### config.mk
export PLATFORM = asap7
export DESIGN_NAME = pipe_phy_ctrl_responder
export DESIGN_NICKNAME = d
export VERILOG_FILES = /design/src/rtl/pipe_phy_ctrl_responder.sv
export SDC_FILE = /design/constraint.sdc
export NUM_CORES = 1
export LEC_CHECK = 0
export ABC_CLOCK_PERIOD_IN_PS = 450
export BUFFER_PORTS_ARGS = -buffer_cell BUFx4_ASAP7_75t_R
export CORE_MARGIN = 1
export CORE_UTILIZATION = 45
export CORNER = WC
export CTS_CLUSTER_DIAMETER = 15
export DETAILED_ROUTE_END_ITERATION = 10
export GPL_TIMING_DRIVEN = 0
export MAX_ROUTING_LAYER = M5
export PLACE_DENSITY = 0.74
export SYNTH_ARGS = -nofsm -noshare
export SYNTH_HDL_FRONTEND = slang
export SYNTH_SLANG_ARGS = --single-unit
### constraint.sdc
# times in ps, capacitances in fF
create_clock -name clk -period 450 [get_ports clk]
set_clock_uncertainty 10 [all_clocks]
set_input_delay 45 -clock clk [delete_from_list [all_inputs] [get_ports clk]]
set_output_delay 45 -clock clk [all_outputs]
set_load 2 [all_outputs]
### src/rtl/pipe_phy_ctrl_responder.sv
// pipe_phy_ctrl_responder: PHY-side responder for the PIPE MAC/PHY control handshakes.
//   Answers power_down, rate and tx_detect_rx requests with one-cycle phy_status
//   completion pulses after parameterised latencies, and reports receiver-detect
//   results on rx_status.
//   clk            : PIPE clock, rising edge
//   reset          : asynchronous active-high reset
//   power_down     : requested power state (0=P0 1=P0s 2=P1 3=P2, others ignored)
//   rate           : requested rate
//   tx_detect_rx   : receiver-detect request level, held until the completion pulse
//   tx_elec_idle   : per-symbol TX electrical idle, bit 0 used
//   rx_present     : detect result to report
//   phy_status     : reset-busy level, then one-cycle completion pulses
//   rx_status      : 3'b011 receiver detected, else 3'b000
//   rx_elec_idle   : high while not in P0
//   busy           : high whenever the FSM is not in IDLE
//   cur_rate       : currently applied rate
//   cur_power_down : currently applied power state
module pipe_phy_ctrl_responder #(
   parameter int RESET_LAT  = 16,
   parameter int DETECT_LAT = 8,
   parameter int RATE_LAT   = 12,
   parameter int PD_LAT     = 4
) (
   input  logic       clk,
   input  logic       reset,
   input  logic [3:0] power_down,
   input  logic [3:0] rate,
   input  logic       tx_detect_rx,
   input  logic [3:0] tx_elec_idle,
   input  logic       rx_present,
   output logic       phy_status,
   output logic [2:0] rx_status,
   output logic       rx_elec_idle,
   output logic       busy,
   output logic [3:0] cur_rate,
   output logic [3:0] cur_power_down
);
   localparam int M1      = RESET_LAT > DETECT_LAT ? RESET_LAT : DETECT_LAT;
   localparam int M2      = RATE_LAT > PD_LAT ? RATE_LAT : PD_LAT;
   localparam int MAX_LAT = M1 > M2 ? M1 : M2;
   localparam int CW      = $clog2(MAX_LAT + 1);

   typedef enum logic [2:0] {RST_WAIT, IDLE, DETECT, DET_HOLD, RATE, PWR} state_t;

   state_t        state, state_d;
   logic [CW-1:0] cnt, cnt_d, lat_m1;
   logic [3:0]    tgt, tgt_d, cur_rate_d, cur_pd_d;
   logic          last, pulse, det_hit, pd_legal;
   logic          unused_elec_idle;

   assign unused_elec_idle = ^tx_elec_idle[3:1];
   assign pd_legal         = power_down[3:2] == 2'b00;

   // Terminal count of the running state; expiry lands on the LAT-th edge after entry.
   always_comb begin
      lat_m1 = state == RST_WAIT ? CW'(RESET_LAT - 1) :
               state == DETECT   ? CW'(DETECT_LAT - 1) :
               state == RATE     ? CW'(RATE_LAT - 1) : CW'(PD_LAT - 1);
      last   = cnt == lat_m1;
   end

   always_comb begin
      state_d    = state;
      cnt_d      = '0;
      tgt_d      = tgt;
      cur_rate_d = cur_rate;
      cur_pd_d   = cur_power_down;
      pulse      = 1'b0;
      det_hit    = 1'b0;
      case (state)
         RST_WAIT: begin
            cnt_d = last ? '0 : cnt + CW'(1);
            if (last) begin
               state_d    = IDLE;
               cur_rate_d = rate;
               cur_pd_d   = pd_legal ? power_down : 4'd2;
            end
         end
         IDLE: begin
            // Detect only answers in P1 with TX idle; anywhere else it is a loopback request.
            if (tx_detect_rx && cur_power_down == 4'd2 && tx_elec_idle[0])
               state_d = DETECT;
            else if (rate != cur_rate) begin
               state_d = RATE;
               tgt_d   = rate;
            end else if (pd_legal && power_down != cur_power_down) begin
               state_d = PWR;
               tgt_d   = power_down;
            end
         end
         DETECT: begin
            cnt_d = last ? '0 : cnt + CW'(1);
            if (last) begin
               state_d = DET_HOLD;
               pulse   = 1'b1;
               det_hit = rx_present;
            end
         end
         // Wait for the MAC to drop the request so a held level cannot retrigger.
         DET_HOLD: state_d = tx_detect_rx ? DET_HOLD : IDLE;
         RATE: begin
            cnt_d = last ? '0 : cnt + CW'(1);
            if (last) begin
               state_d    = IDLE;
               pulse      = 1'b1;
               cur_rate_d = tgt;
            end
         end
         PWR: begin
            cnt_d = last ? '0 : cnt + CW'(1);
            if (last) begin
               state_d  = IDLE;
               pulse    = 1'b1;
               cur_pd_d = tgt;
            end
         end
         default: state_d = RST_WAIT;
      endcase
   end

   always_ff @(posedge clk or posedge reset)
      if (reset) begin
         state          <= RST_WAIT;
         cnt            <= '0;
         tgt            <= '0;
         phy_status     <= 1'b1;
         rx_status      <= 3'b000;
         rx_elec_idle   <= 1'b1;
         busy           <= 1'b1;
         cur_rate       <= 4'd0;
         cur_power_down <= 4'd2;
      end else begin
         state          <= state_d;
         cnt            <= cnt_d;
         tgt            <= tgt_d;
         phy_status     <= (state == RST_WAIT && !last) || pulse;
         rx_status      <= det_hit ? 3'b011 : 3'b000;
         rx_elec_idle   <= state_d == RST_WAIT || cur_pd_d != 4'd0;
         busy           <= state_d != IDLE;
         cur_rate       <= cur_rate_d;
         cur_power_down <= cur_pd_d;
      end
endmodule
Word-level counts from Yosys, hierarchy flattened
Cells that the tools add are included.
{"block": "word_totals", "mem_bits_ro": 0, "latchBits": 0, "wordCells": 67, "n_memories": 0, "mem_bits_rw": 0, "output_inout_bits": 14, "in_bits": 16, "regBits": 25}
{"block": "op_classes", "shift": 0, "mux": 26, "n_eq_ne": 12, "n_lt_le_gt_ge": 0, "bitwise_logic": 1, "n_div": 0, "reduce_logical": 18, "n_mul": 0, "add_sub_neg": 1}
{"cell": "two-way mux 4 bit", "n": 10}
{"cell": "case mux 4 bit (2 select lines)", "n": 2}
{"cell": "two-way mux 3 bit", "n": 5}
{"cell": "case mux 3 bit (4 select lines)", "n": 1}
{"cell": "two-way mux 5 bit", "n": 2}
{"cell": "!= test 4 bit", "n": 2}
{"cell": "equality test 3 x 2 -> 1 bit, second input constant", "n": 2}
{"cell": "equality test 3 bit, second input constant", "n": 2}
{"cell": "zero test 3 bit", "n": 2}
{"cell": "AND reduction 3 bit", "n": 2}
{"cell": "OR reduction 3 bit", "n": 2}
{"cell": "adder 5 x 1 -> 5 bit, second input constant", "n": 1}
{"cell": "equality test 5 x 4 -> 1 bit", "n": 1}
{"cell": "equality test 4 x 2 -> 1 bit, second input constant", "n": 1}
{"cell": "logical AND 1 bit", "n": 4}
{"cell": "two-way mux 1 bit", "n": 4}
{"cell": "two-way mux 2 bit", "n": 2}
{"cell": "!= test 2 bit, second input constant", "n": 2}
{"cell": "nonzero test 2 bit", "n": 2}
{"cell": "nonzero test 4 bit", "n": 1}
{"cell": "OR reduction 4 bit", "n": 1}
{"cell": "equality test 3 x 1 -> 1 bit, second input constant", "n": 1}
{"cell": "!= test 3 x 1 -> 1 bit, second input constant", "n": 1}
{"cell": "zero test 2 bit", "n": 1}
{"cell": "3 further kinds", "n": 4}

Depth between registers and ports, before layout
Gate-level depths: netlist (run 1).
{"block": "logic_depth", "ltp_word": 9, "mapped_depth": 8, "ltp_nobuf": 6}

Worst setup path after synthesis (run 1)
No wires, ideal clock.
{"block": "synth_timing", "path_kind": "reg2reg", "startpoint": "reg state[1]", "endpoint": "reg rx_elec_idle", "setup_ps": 14.2, "setup_slack_ps": -24.9, "required_time_ps": 425.8, "synth_period_minus_slack_ps": 474.9, "t_arrival_ps": 450.7, "path_buffers": 2, "stages_incl_launch_ff": 9, "cell_sequence": "DFFASRHQNx1 > BUFx6f > AND3x1 > OR4x2 > OR2x2 > BUFx6f > AND4x1 > OR3x2 > OR4x2"}
{"block": "synth_via", "elab_chain_len": 9, "elab_cells_between_ends": 23, "cone_classes": "eq/ne: 6; mux: 12; reduce/logical: 5"}
{"item": "start: declaration", "line": "45", "rtl": "state_t state, state_d;"}
{"item": "start signal: assignment", "line": "133", "rtl": "state <= state_d;"}
{"item": "equality test 3 bit", "line": "58", "rtl": "state == RATE ? CW'(RATE_LAT - 1) : CW'(PD_LAT - 1);"}
{"item": "two-way mux 4 bit", "line": "58"}
{"item": "two-way mux 4 bit", "line": "57", "rtl": "state == DETECT ? CW'(DETECT_LAT - 1) :"}
{"item": "two-way mux 4 bit", "line": "56", "rtl": "lat_m1 = state == RST_WAIT ? CW'(RESET_LAT - 1) :"}
{"item": "equality test 5 x 4 -> 1 bit", "line": "59", "rtl": "last = cnt == lat_m1;"}
{"item": "two-way mux 4 bit (on tied branches)", "line": "111, 73"}
{"item": "case mux 4 bit (2 select lines) *", "line": "70", "rtl": "case (state)"}
{"item": "named net cur_pd_d[0]", "line": "47", "rtl": "logic [3:0] tgt, tgt_d, cur_rate_d, cur_pd_d;"}
{"item": "nonzero test 4 bit *", "line": "138", "rtl": "rx_elec_idle <= state_d == RST_WAIT || cur_pd_d != 4'd0;"}
{"item": "logical OR 1 bit *", "line": "138"}
{"item": "end signal: assignment", "line": "128", "rtl": "rx_elec_idle <= 1'b1;"}
{"item": "end signal: assignment", "line": "138"}
{"item": "end: declaration", "line": "33", "rtl": "output logic rx_elec_idle,"}
Mark *: on every way through the listed nets, which the timed path passes. The rest lies on a longest branch.
A chain may end at the register's enable or synchronous reset.

Worst setup path after layout (run 1)
{"block": "layout_timing", "startpoint": "reg state[0]", "endpoint": "reg rx_elec_idle"}
Same word-level chain as after synthesis.

==> flow_summary.json, run 1 <==
{
  "outcome": "complete, but fails checks",
  "violations": "negative setup slack",
  "grt_pass1_vias": 1574,
  "p_clk_share_pct": 7.5,
  "hold_path_class": "in -> reg",
  "p_per_area_mw_per_mm2": 9960,
  "register_area_um2": 9.10,
  "ant_nets": 0,
  "cts_made_buffers": 3,
  "ys_seq_area_share_pct": 41.7,
  "synth_comb_area_leader": "simple AND/OR/NAND/NOR gates",
  "crit_fanout": 6,
  "vdd_drop_max_v": 0.00208,
  "power_w": 0.000291,
  "cts.sink_count": 24,
  "async_flop_share_pct": 100,
  "start_util_pct": 46.8,
  "grt_first_pass_wirelength_um": 697,
  "fin_ws_ps": -11.4,
  "synth_compound_area_share_pct": 17.6,
  "num_rows": 25,
  "synth.distinct_cells": 31,
  "dieArea_um2": 80.4,
  "clk_latency_ps": 75,
  "synth-adder-area-share_pct": 0,
  "maxSlewHeadroom_pct": 67.8,
  "start_kind": "register",
  "cts-root-buf": "BUFx2",
  "leakage_nw": 319,
  "drive_gt1_share_pct": 43.9,
  "diodes": 0,
  "utilization_pct": 62.7,
  "path_class": "reg -> reg",
  "drc": 0,
  "clockBufferDepth": 2,
  "fin_crit_sh_pct": 103,
  "syn_to_final_growth_pct": 34.1,
  "cp-end-kind": "register",
  "rrSetupSlack_ps": -11,
  "tritoncts": "built",
  "setup_viol_count_final": 1,
  "final_cell_mix": "BUFx2 (29), BUFx4 (25), DFFASRHQNx1 (24), TIEHIx1 (24), INVx1 (20)",
  "hold_viol": 0,
  "post-dp-hpwl_um": 329,
  "comb_power_share_pct": 59.6,
  "drv_cap": 0,
  "synthSimpleGateAreaFrac_pct": 25.5,
  "syn-cell-area_um2": 21.8,
  "detail_route.vias_per_cell": 5.89,
  "grt.overflow.total": 0,
  "ys_ff_latch": 24,
  "die_h_um": 8.96,
  "drtIter0Drc": 23,
  "final_max_slew_viol_count": 0,
  "routed_wirelength_um": 427,
  "grt_setup_unrepaired": "yes",
  "worst_pin_slew_ps": 103,
  "min_period_ps": 461,
  "grt_use_total_pct": 9.00,
  "switching_share_pct": 38.5,
  "multi_input_area_um2": 11.1,
  "cp.required_ps": 519,
  "wl_per_cell_um": 1.49,
  "vias": 1691,
  "ys_warn_count": 1,
  "clk_pin_slew_worst_paths_ps": 64,
  "p_sw_w": 0.000112,
  "numPortBuffers": 25,
  "cp.arrival_ps": 531,
  "final_common_cell": "BUFx2",
  "die_x_um": 8.96,
  "num-nets-final": 254,
  "avgSynthCellArea_um2": 0.137,
  "yosys_most_used_dff": "DFFASRHQNx1",
  "syn_inst": 159,
  "synth-xor-area-share_pct": 7.35,
  "gp_congestion": 0.573,
  "power_frac_seq_pct": 32.9,
  "max_freq_mhz": 2170,
  "io_pins": 30,
  "core_area_um2": 46.7,
  "grt_max_degree": 15,
  "htree_levels": 1,
  "fillCellCount": 267,
  "drt_pass1_iterations": 3,
  "p_int_w": 0.000179
}
## cell families (layout without fill, tap and decap cells)
logic type                count (synthesis)  in the layout
and+or+nand+nor                          59             59
xor gates and xnor gates                 10             10
other                                     2             25
DFF                                      24             24
AOI/OAI and AO/OA                        35             35
buffers and inverters                    29             84
## final cells by class
type / instances / area share (%)
buffer: 5 / 1.59
clock buffer: 3 / 0.747
clock inverter: 1 / 0.249
inverter: 22 / 3.39
multi-input combinational: 104 / 37.9
sequential: 24 / 31.1
tap: 50 / 4.98
tie: 25 / 3.74
timing repair buffer: 53 / 16.3
## final timing paths
check | startpoint | endpoint | cells past startpoint
worst max-delay path | state[0]$_DFF_PP0_ | rx_elec_idle$_DFF_PP1_ | 6
worst min-delay path | rx_present | rx_status[0]$_DFF_PP0_ | 3
worst max register to register | state[0]$_DFF_PP0_ | rx_elec_idle$_DFF_PP1_ | 6
worst min register to register | cur_power_down[3]$_DFF_PP0_ | cur_power_down[3]$_DFF_PP0_ | 1
max in group asynchronous | reset | rx_elec_idle$_DFF_PP1_ | 5
min in group asynchronous | reset | state[0]$_DFF_PP0_ | 4
## metrics by stage
| step | area [um2] | worst slack (ps) | std cells | setup TNS [ps] | hold slack, ps |
|---|---|---|---|---|---|
| floorplan | 22.8 | -18.0 | 182 | -18.0 | 37.0 |
| global placement | 26.8 | -30.1 | 257 | -47.6 | 76.9 |
| detailed placement | 27.1 | -33.6 | 259 | -56.2 | 76.2 |
| CTS | 28.0 | -20.5 | 272 | -20.5 | 4.07 |
| global route | 29.3 | -18.6 | 287 | -38.5 | 1.93 |
| finish | 29.3 | -11.4 | 287 | -11.4 | 9.70 |
## critical path, cell delays in order (launching register included)
cell and delay, ps:
DFFASRHQNx1 120, AND3x1 37, OR4x2 79, OR4x2 74, AND3x1 29, OR3x2 51, OR4x2 66
## power by group through the flow
stage | combinational, W | clock [W] | sequential [W]
floorplan | 0.000121 | 0 | 0.0000951
global placement | 0.000149 | 0 | 0.0000984
detailed placement | 0.000151 | 0 | 0.0000985
CTS | 0.000154 | 0.0000221 | 0.0000971
global route | 0.000181 | 0.0000236 | 0.0000974
finish | 0.000174 | 0.0000217 | 0.0000959
## Yosys cell counts (2+ instances only)
cell         instances  area share, %
OA211x2              4            2.1
NAND2x1              8            3.2
XNOR2x2              2            1.5
AND2x2              10            4.0
XOR2x2               8            5.9
OR4x2                4            2.1
AO21x1              12            4.8
AND4x2               2            1.1
OAI22x1              3            2.0
AND4x1               4            1.9
INVx1               22            4.4
BUFx2                4            1.3
NOR2x1               7            2.8
OR3x1                9            3.6
AOI21x1              7            3.7
OA21x2               4            1.9
AND3x1               5            2.0
OAI21x1              3            1.6
OR3x2                2           0.94
OR2x2                4            1.6
BUFx6f               2            1.3
DFFASRHQNx1         24             42
## metal layers
layer  track usage (%)  wire, um  up-vias  part of all wire [%]
M6                   -         0        0                     0
M3                14.2       217       82                    51
M4                1.57        32       23                   7.5
M1                   -         -      665                     -
M2                14.5       154      921                    36
M5                3.46        23        0                   5.4
M7                   -         0        -                     0
## state kept, by name, summed over array words and instances (netlist names)
signal	flops
busy	1
cnt	5
cur_power_down	4
cur_rate	4
phy_status	1
rx_elec_idle	1
rx_status	1
state	3
tgt	4
## what timing repair did
action | in CTS | in global routing
cloned | 0 | 0
endpoints found under the setup margin | 5 | 9
pin swaps | 4 | 11
setup buffers | 8 | 15
hold buffers | 2 | 1
hold endpoints to repair | 6 | 4
resized for setup | 0 | 6
Note: power is estimated with default switching activity, not from simulation.
==> run 2: changes to the inputs <==
--- a/config.mk
+++ b/config.mk
@@ -8,7 +8,7 @@
 export ABC_CLOCK_PERIOD_IN_PS = 450
 export BUFFER_PORTS_ARGS = -buffer_cell BUFx4_ASAP7_75t_R
 export CORE_MARGIN = 1
-export CORE_UTILIZATION = 45
+export CORE_UTILIZATION = 51
 export CORNER = WC
 export CTS_CLUSTER_DIAMETER = 15
 export DETAILED_ROUTE_END_ITERATION = 10
==> flow_summary.json, run 2 (synthesis results as in run 1) <==
{
  "outcome": "complete, but fails checks",
  "violations": "negative setup slack",
  "wl_m2_um": 157,
  "clockBufferDepth": 2,
  "grt_setup_unrepaired": "yes",
  "drtIter0Drc": 31,
  "hold_path_class": "in -> async",
  "p_per_area_mw_per_mm2": 10000,
  "cp.required_ps": 513,
  "drt_pass1_iterations": 3,
  "hold_viol": 0,
  "worst_pin_slew_ps": 79.6,
  "pre_cts_slack_ps": -34.8,
  "max_freq_mhz": 2190,
  "htree_levels": 1,
  "vdd_drop_max_v": 0.00357,
  "grt.overflow.total": 0,
  "diodes": 0,
  "rr_startpoint": "cnt[3]$_DFF_PP0_",
  "start_util_pct": 54.2,
  "crit_buf_inv": 0,
  "fin_crit_sh_pct": 102,
  "cp-end-kind": "register",
  "leakage_nw": 310,
  "start_kind": "register",
  "die_x_um": 8.54,
  "detail_route.vias_per_cell": 6.01,
  "final_max_slew_viol_count": 0,
  "cts_made_buffers": 3,
  "final_cell_mix": "BUFx2 (25), BUFx4 (25), DFFASRHQNx1 (24), TIEHIx1 (24), INVx1 (19)",
  "ant_nets": 0,
  "clk_latency_ps": 70,
  "regMostFlops": "cnt",
  "cts.sink_count": 24,
  "fillCellCount": 209,
  "place_inst": 253,
  "max_stage_delay_ps": 116,
  "power_w": 0.000287,
  "num_rows": 23,
  "min_period_ps": 457,
  "crit_fanout": 7,
  "core_area_um2": 40.2,
  "dieArea_um2": 72.9,
  "routed_wirelength_um": 417,
  "rr_endpoint": "rx_elec_idle$_DFF_PP1_",
  "die_h_um": 8.54,
  "num-nets-final": 249,
  "cts-root-buf": "BUFx2",
  "gp_congestion": 0.537,
  "worst_path_dominant_cell_family": "simple AND/OR/NAND/NOR gates",
  "grt_max_degree": 25,
  "syn_to_final_growth_pct": 31.3,
  "cp_common_cell": "OR4x2",
  "vias": 1665,
  "io_pins": 30,
  "drv_cap": 0,
  "numPortBuffers": 25,
  "rrSetupSlack_ps": -7,
  "post-dp-hpwl_um": 325,
  "setup_viol_count_final": 1,
  "tritoncts": "built",
  "largest_reg_flops": 5,
  "drive_gt1_share_pct": 43.3,
  "r2r_cells": 6,
  "maxSlewHeadroom_pct": 75.1,
  "utilization_pct": 71.2,
  "drc": 0,
  "grt_first_pass_wirelength_um": 683,
  "clk_pin_slew_worst_paths_ps": 56,
  "fin_ws_ps": -7.15,
  "path_class": "reg -> reg",
  "grt_pass1_vias": 1507,
  "wl_per_cell_um": 1.51,
  "wl_m3_um": 202,
  "critPathSlowestCell": "DFFASRHQNx1",
  "grt_use_total_pct": 9.76,
  "m4_length_um": 42,
  "holdWs_ps": 6.30,
  "crit_chain": "AND3x1, OR4x2, OR4x2, AND3x1, OR3x2, OR4x2",
  "cp.arrival_ps": 520,
  "fin_cells": 277
}
## run 2: changes by cell type in the layout (fill, tap and decap cells not counted), sizes merged
cell and change:
BUF -5, INV -1
## run 2: layout make-up
class                   count  area (um2)  share of cell area, %
tie cells                  25        1.09                   3.81
flip-flops and latches     24        9.10                   31.7
clock buffers               3       0.219                  0.763
repair buffers             48        4.34                   15.2
inverters                  22        1.01                   3.51
well taps                  46        1.34                   4.68
multi-input cells         104        11.1                   38.8
plain buffers               5       0.452                   1.58
## run 2: metal layers
layer,share of wire [%],global-route usage (%)
M4,10,1.83
M2,38,17.3
M6,0,-
M7,0,-
M3,48,15.0
M5,3.6,2.48
## run 2: worst reg2reg max path, stage by stage (launching register included)
cell and delay, ps:
DFFASRHQNx1 116, AND3x1 37, OR4x2 82, OR4x2 70, AND3x1 28, OR3x2 51, OR4x2 66
## run 2: how the worst max path moves through the flow
stage / from / slack [ps] / depth (start not counted) / to
2_1_floorplan: state[1]$_DFF_PP0_ / -18 / 8 / rx_elec_idle$_DFF_PP1_
3_3_place_gp: state[1]$_DFF_PP0_ / -32 / 8 / rx_elec_idle$_DFF_PP1_
3_5_place_dp: state[1]$_DFF_PP0_ / -35 / 8 / rx_elec_idle$_DFF_PP1_
4_1_cts: state[1]$_DFF_PP0_ / -28 / 7 / rx_elec_idle$_DFF_PP1_
5_1_grt: cnt[3]$_DFF_PP0_ / -15 / 6 / rx_elec_idle$_DFF_PP1_
6_report: cnt[3]$_DFF_PP0_ / -7 / 6 / rx_elec_idle$_DFF_PP1_
## run 2: repair_timing
item	CTS	global route
hold endpoints to repair	1	11
endpoints found under the setup margin	5	9
resized for setup	0	7
hold buffers	1	1
pin swaps	6	6
setup buffers	5	15
## run 2: where the power goes
group / internal, W / leakage [nW] / switching, W
Clock: 0.00000542 / 2.83 / 0.0000131
Sequential: 0.0000757 / 56.3 / 0.0000203
Combinational: 0.0000953 / 251 / 0.0000767
## run 2: per-stage QoR
stage          instance area (um2)  setup TNS (ps)
5_1_grt                       28.7           -16.4
6_report                      28.7           -7.15
4_1_cts                       27.3           -39.3
3_5_place_dp                  26.7           -50.8
2_1_floorplan                 22.8           -18.0
3_3_place_gp                  26.7           -43.6
==> run 3: changes to the inputs <==
--- a/config.mk
+++ b/config.mk
@@ -7,7 +7,7 @@
 export LEC_CHECK = 0
 export ABC_CLOCK_PERIOD_IN_PS = 450
 export BUFFER_PORTS_ARGS = -buffer_cell BUFx4_ASAP7_75t_R
-export CORE_MARGIN = 1
+export CORE_MARGIN = 3
 export CORE_UTILIZATION = 51
 export CORNER = WC
 export CTS_CLUSTER_DIAMETER = 15
@@ -15,6 +15,8 @@
 export GPL_TIMING_DRIVEN = 0
 export MAX_ROUTING_LAYER = M5
 export PLACE_DENSITY = 0.74
+export RECOVER_POWER = 50
+export SLEW_MARGIN = 30
 export SYNTH_ARGS = -nofsm -noshare
 export SYNTH_HDL_FRONTEND = slang
 export SYNTH_SLANG_ARGS = --single-unit
==> flow_summary.json, run 3 (synthesis results as in run 1) <==
{
  "final_common_cell": "BUFx4",
  "min_period_ps": 460,
  "regMostFlops": "cnt",
  "crit_buf_inv": 0,
  "cts.sink_count": 24,
  "placed_area_um2": 26.9,
  "die_h_um": 12.5,
  "final_cell_mix": "BUFx4 (25), DFFASRHQNx1 (24), TIEHIx1 (24)",
  "diodes": 0,
  "path_class": "reg -> reg",
  "clk_pin_slew_worst_paths_ps": 57,
  "start_kind": "register",
  "vias": 1630,
  "grt.overflow.total": 0,
  "cp-end-kind": "register",
  "fin_tns_setup_ps": -10.4,
  "leakage_nw": 301,
  "clk_latency_ps": 71,
  "grt_setup_unrepaired": "yes",
  "cts_made_buffers": 3,
  "grt_pass1_vias": 1563,
  "drtIter0Drc": 34,
  "post-dp-hpwl_um": 395,
  "cp.arrival_ps": 525,
  "outcome": "complete, but fails checks",
  "rrSetupSlack_ps": -10,
  "fin_cells": 271,
  "final_cell_area_um2": 28.1,
  "detail_route.vias_per_cell": 6.01,
  "start_util_pct": 54.2,
  "routed_wirelength_um": 477,
  "worst_path_dominant_cell_family": "simple AND/OR/NAND/NOR gates",
  "grt_first_pass_wirelength_um": 766,
  "utilization_pct": 69.9,
  "hold_viol": 0,
  "grt_use_total_pct": 4.78,
  "clockBufferDepth": 2,
  "holdWs_ps": 14.4,
  "syn_to_final_growth_pct": 28.8,
  "place_inst": 254,
  "violations": "negative setup slack",
  "p_per_area_mw_per_mm2": 10000,
  "maxSlewHeadroom_pct": 55.9,
  "io_pins": 30,
  "fin_crit_sh_pct": 102,
  "drc": 0,
  "crit_fanout": 7,
  "cts-root-buf": "BUFx2",
  "dieArea_um2": 157,
  "final_max_slew_viol_count": 0,
  "fillCellCount": 227,
  "htree_levels": 1,
  "crit_chain": "AND3x1, OR4x2, OR4x2, AND3x1, OR3x2, OR4x2",
  "cp_common_cell": "OR4x2",
  "numPortBuffers": 25,
  "vdd_drop_max_v": 0.00330,
  "ant_nets": 0,
  "cp.required_ps": 515,
  "tritoncts": "built",
  "drive_gt1_share_pct": 40.9,
  "setup_viol_count_final": 1,
  "drt_pass1_iterations": 2,
  "largest_reg_flops": 5,
  "max_stage_delay_ps": 117,
  "worst_pin_slew_ps": 141,
  "fin_ws_ps": -10.4,
  "critPathSlowestCell": "DFFASRHQNx1",
  "gp_congestion": 0.578,
  "hold_path_class": "in -> reg",
  "num_rows": 23,
  "wl_per_cell_um": 1.76,
  "die_x_um": 12.5,
  "num-nets-final": 243,
  "core_area_um2": 40.2,
  "max_freq_mhz": 2170,
  "grt_max_degree": 15,
  "drv_cap": 0
}
==> run 3: metal layers <==
layer  part of all wire, %  global-route usage [%]  vias up  routed length, um
M1                       -                       -      642                  -
M2                      39                    8.01      870                185
M3                      47                    7.05      101                224
M4                     8.8                    1.13       17                 42
M5                     5.0                    1.63        0                 24
M6                       0                       -        0                  0
M7                       0                       -        -                  0
==> run 3: layout make-up <==
| class | count | area [um2] | area share, % |
|---|---|---|---|
| Multi-Input combinational cell | 104 | 11.1 | 39.5 |
| Sequential cell | 24 | 9.10 | 32.4 |
| Timing Repair Buffer | 42 | 3.83 | 13.6 |
| Tap cell | 46 | 1.34 | 4.77 |
| Tie cell | 25 | 1.09 | 3.89 |
| Inverter | 22 | 0.977 | 3.48 |
| Buffer | 5 | 0.437 | 1.56 |
| Clock buffer | 3 | 0.219 | 0.778 |
==> run 3: path summary, 6_finish.rpt <==
| path | cells past startpoint | start | end |
|---|---|---|---|
| setup / recovery | 6 | state[0]$_DFF_PP0_ | rx_elec_idle$_DFF_PP1_ |
| hold / removal | 3 | rx_present | rx_status[0]$_DFF_PP0_ |
| setup reg to reg | 6 | state[0]$_DFF_PP0_ | rx_elec_idle$_DFF_PP1_ |
| hold reg to reg | 1 | cur_rate[3]$_DFFE_PP0P_ | cur_rate[3]$_DFFE_PP0P_ |
| max in group asynchronous | 4 | reset | cur_power_down[1]$_DFF_PP1_ |
| min in group asynchronous | 3 | reset | state[0]$_DFF_PP0_ |
==> run 3: where the power goes <==
group / switching [W] / total [W] / internal, W
sequential: 0.0000206 / 0.0000964 / 0.0000757
clock: 0.0000135 / 0.0000189 / 0.00000542
combinational: 0.0000752 / 0.000166 / 0.0000903
total: 0.000109 / 0.000281 / 0.000171
==> run 3: metrics by stage <==
step           total power, W  worst slack, ps
2_1_floorplan        0.000216            -18.0
3_3_place_gp         0.000248            -31.4
3_5_place_dp         0.000252            -32.2
4_1_cts              0.000272            -29.9
5_1_grt              0.000293            -19.0
6_report             0.000281            -10.4
==> run 3: worst min-delay path, stage by stage <==
cell and delay [ps]:
BUFx2 23, BUFx4 37, AND4x1 24
==> run 3: what timing repair did <==
| action | CTS | global route |
|---|---|---|
| endpoints found under the setup margin | 6 | 9 |
| endpoints found under the hold margin | 11 | 0 |
| gates cloned | 0 | 0 |
| setup buffers | 6 | 8 |
| gates resized for setup | 1 | 4 |
| pin swaps | 3 | 8 |
| hold buffers | 2 | 0 |
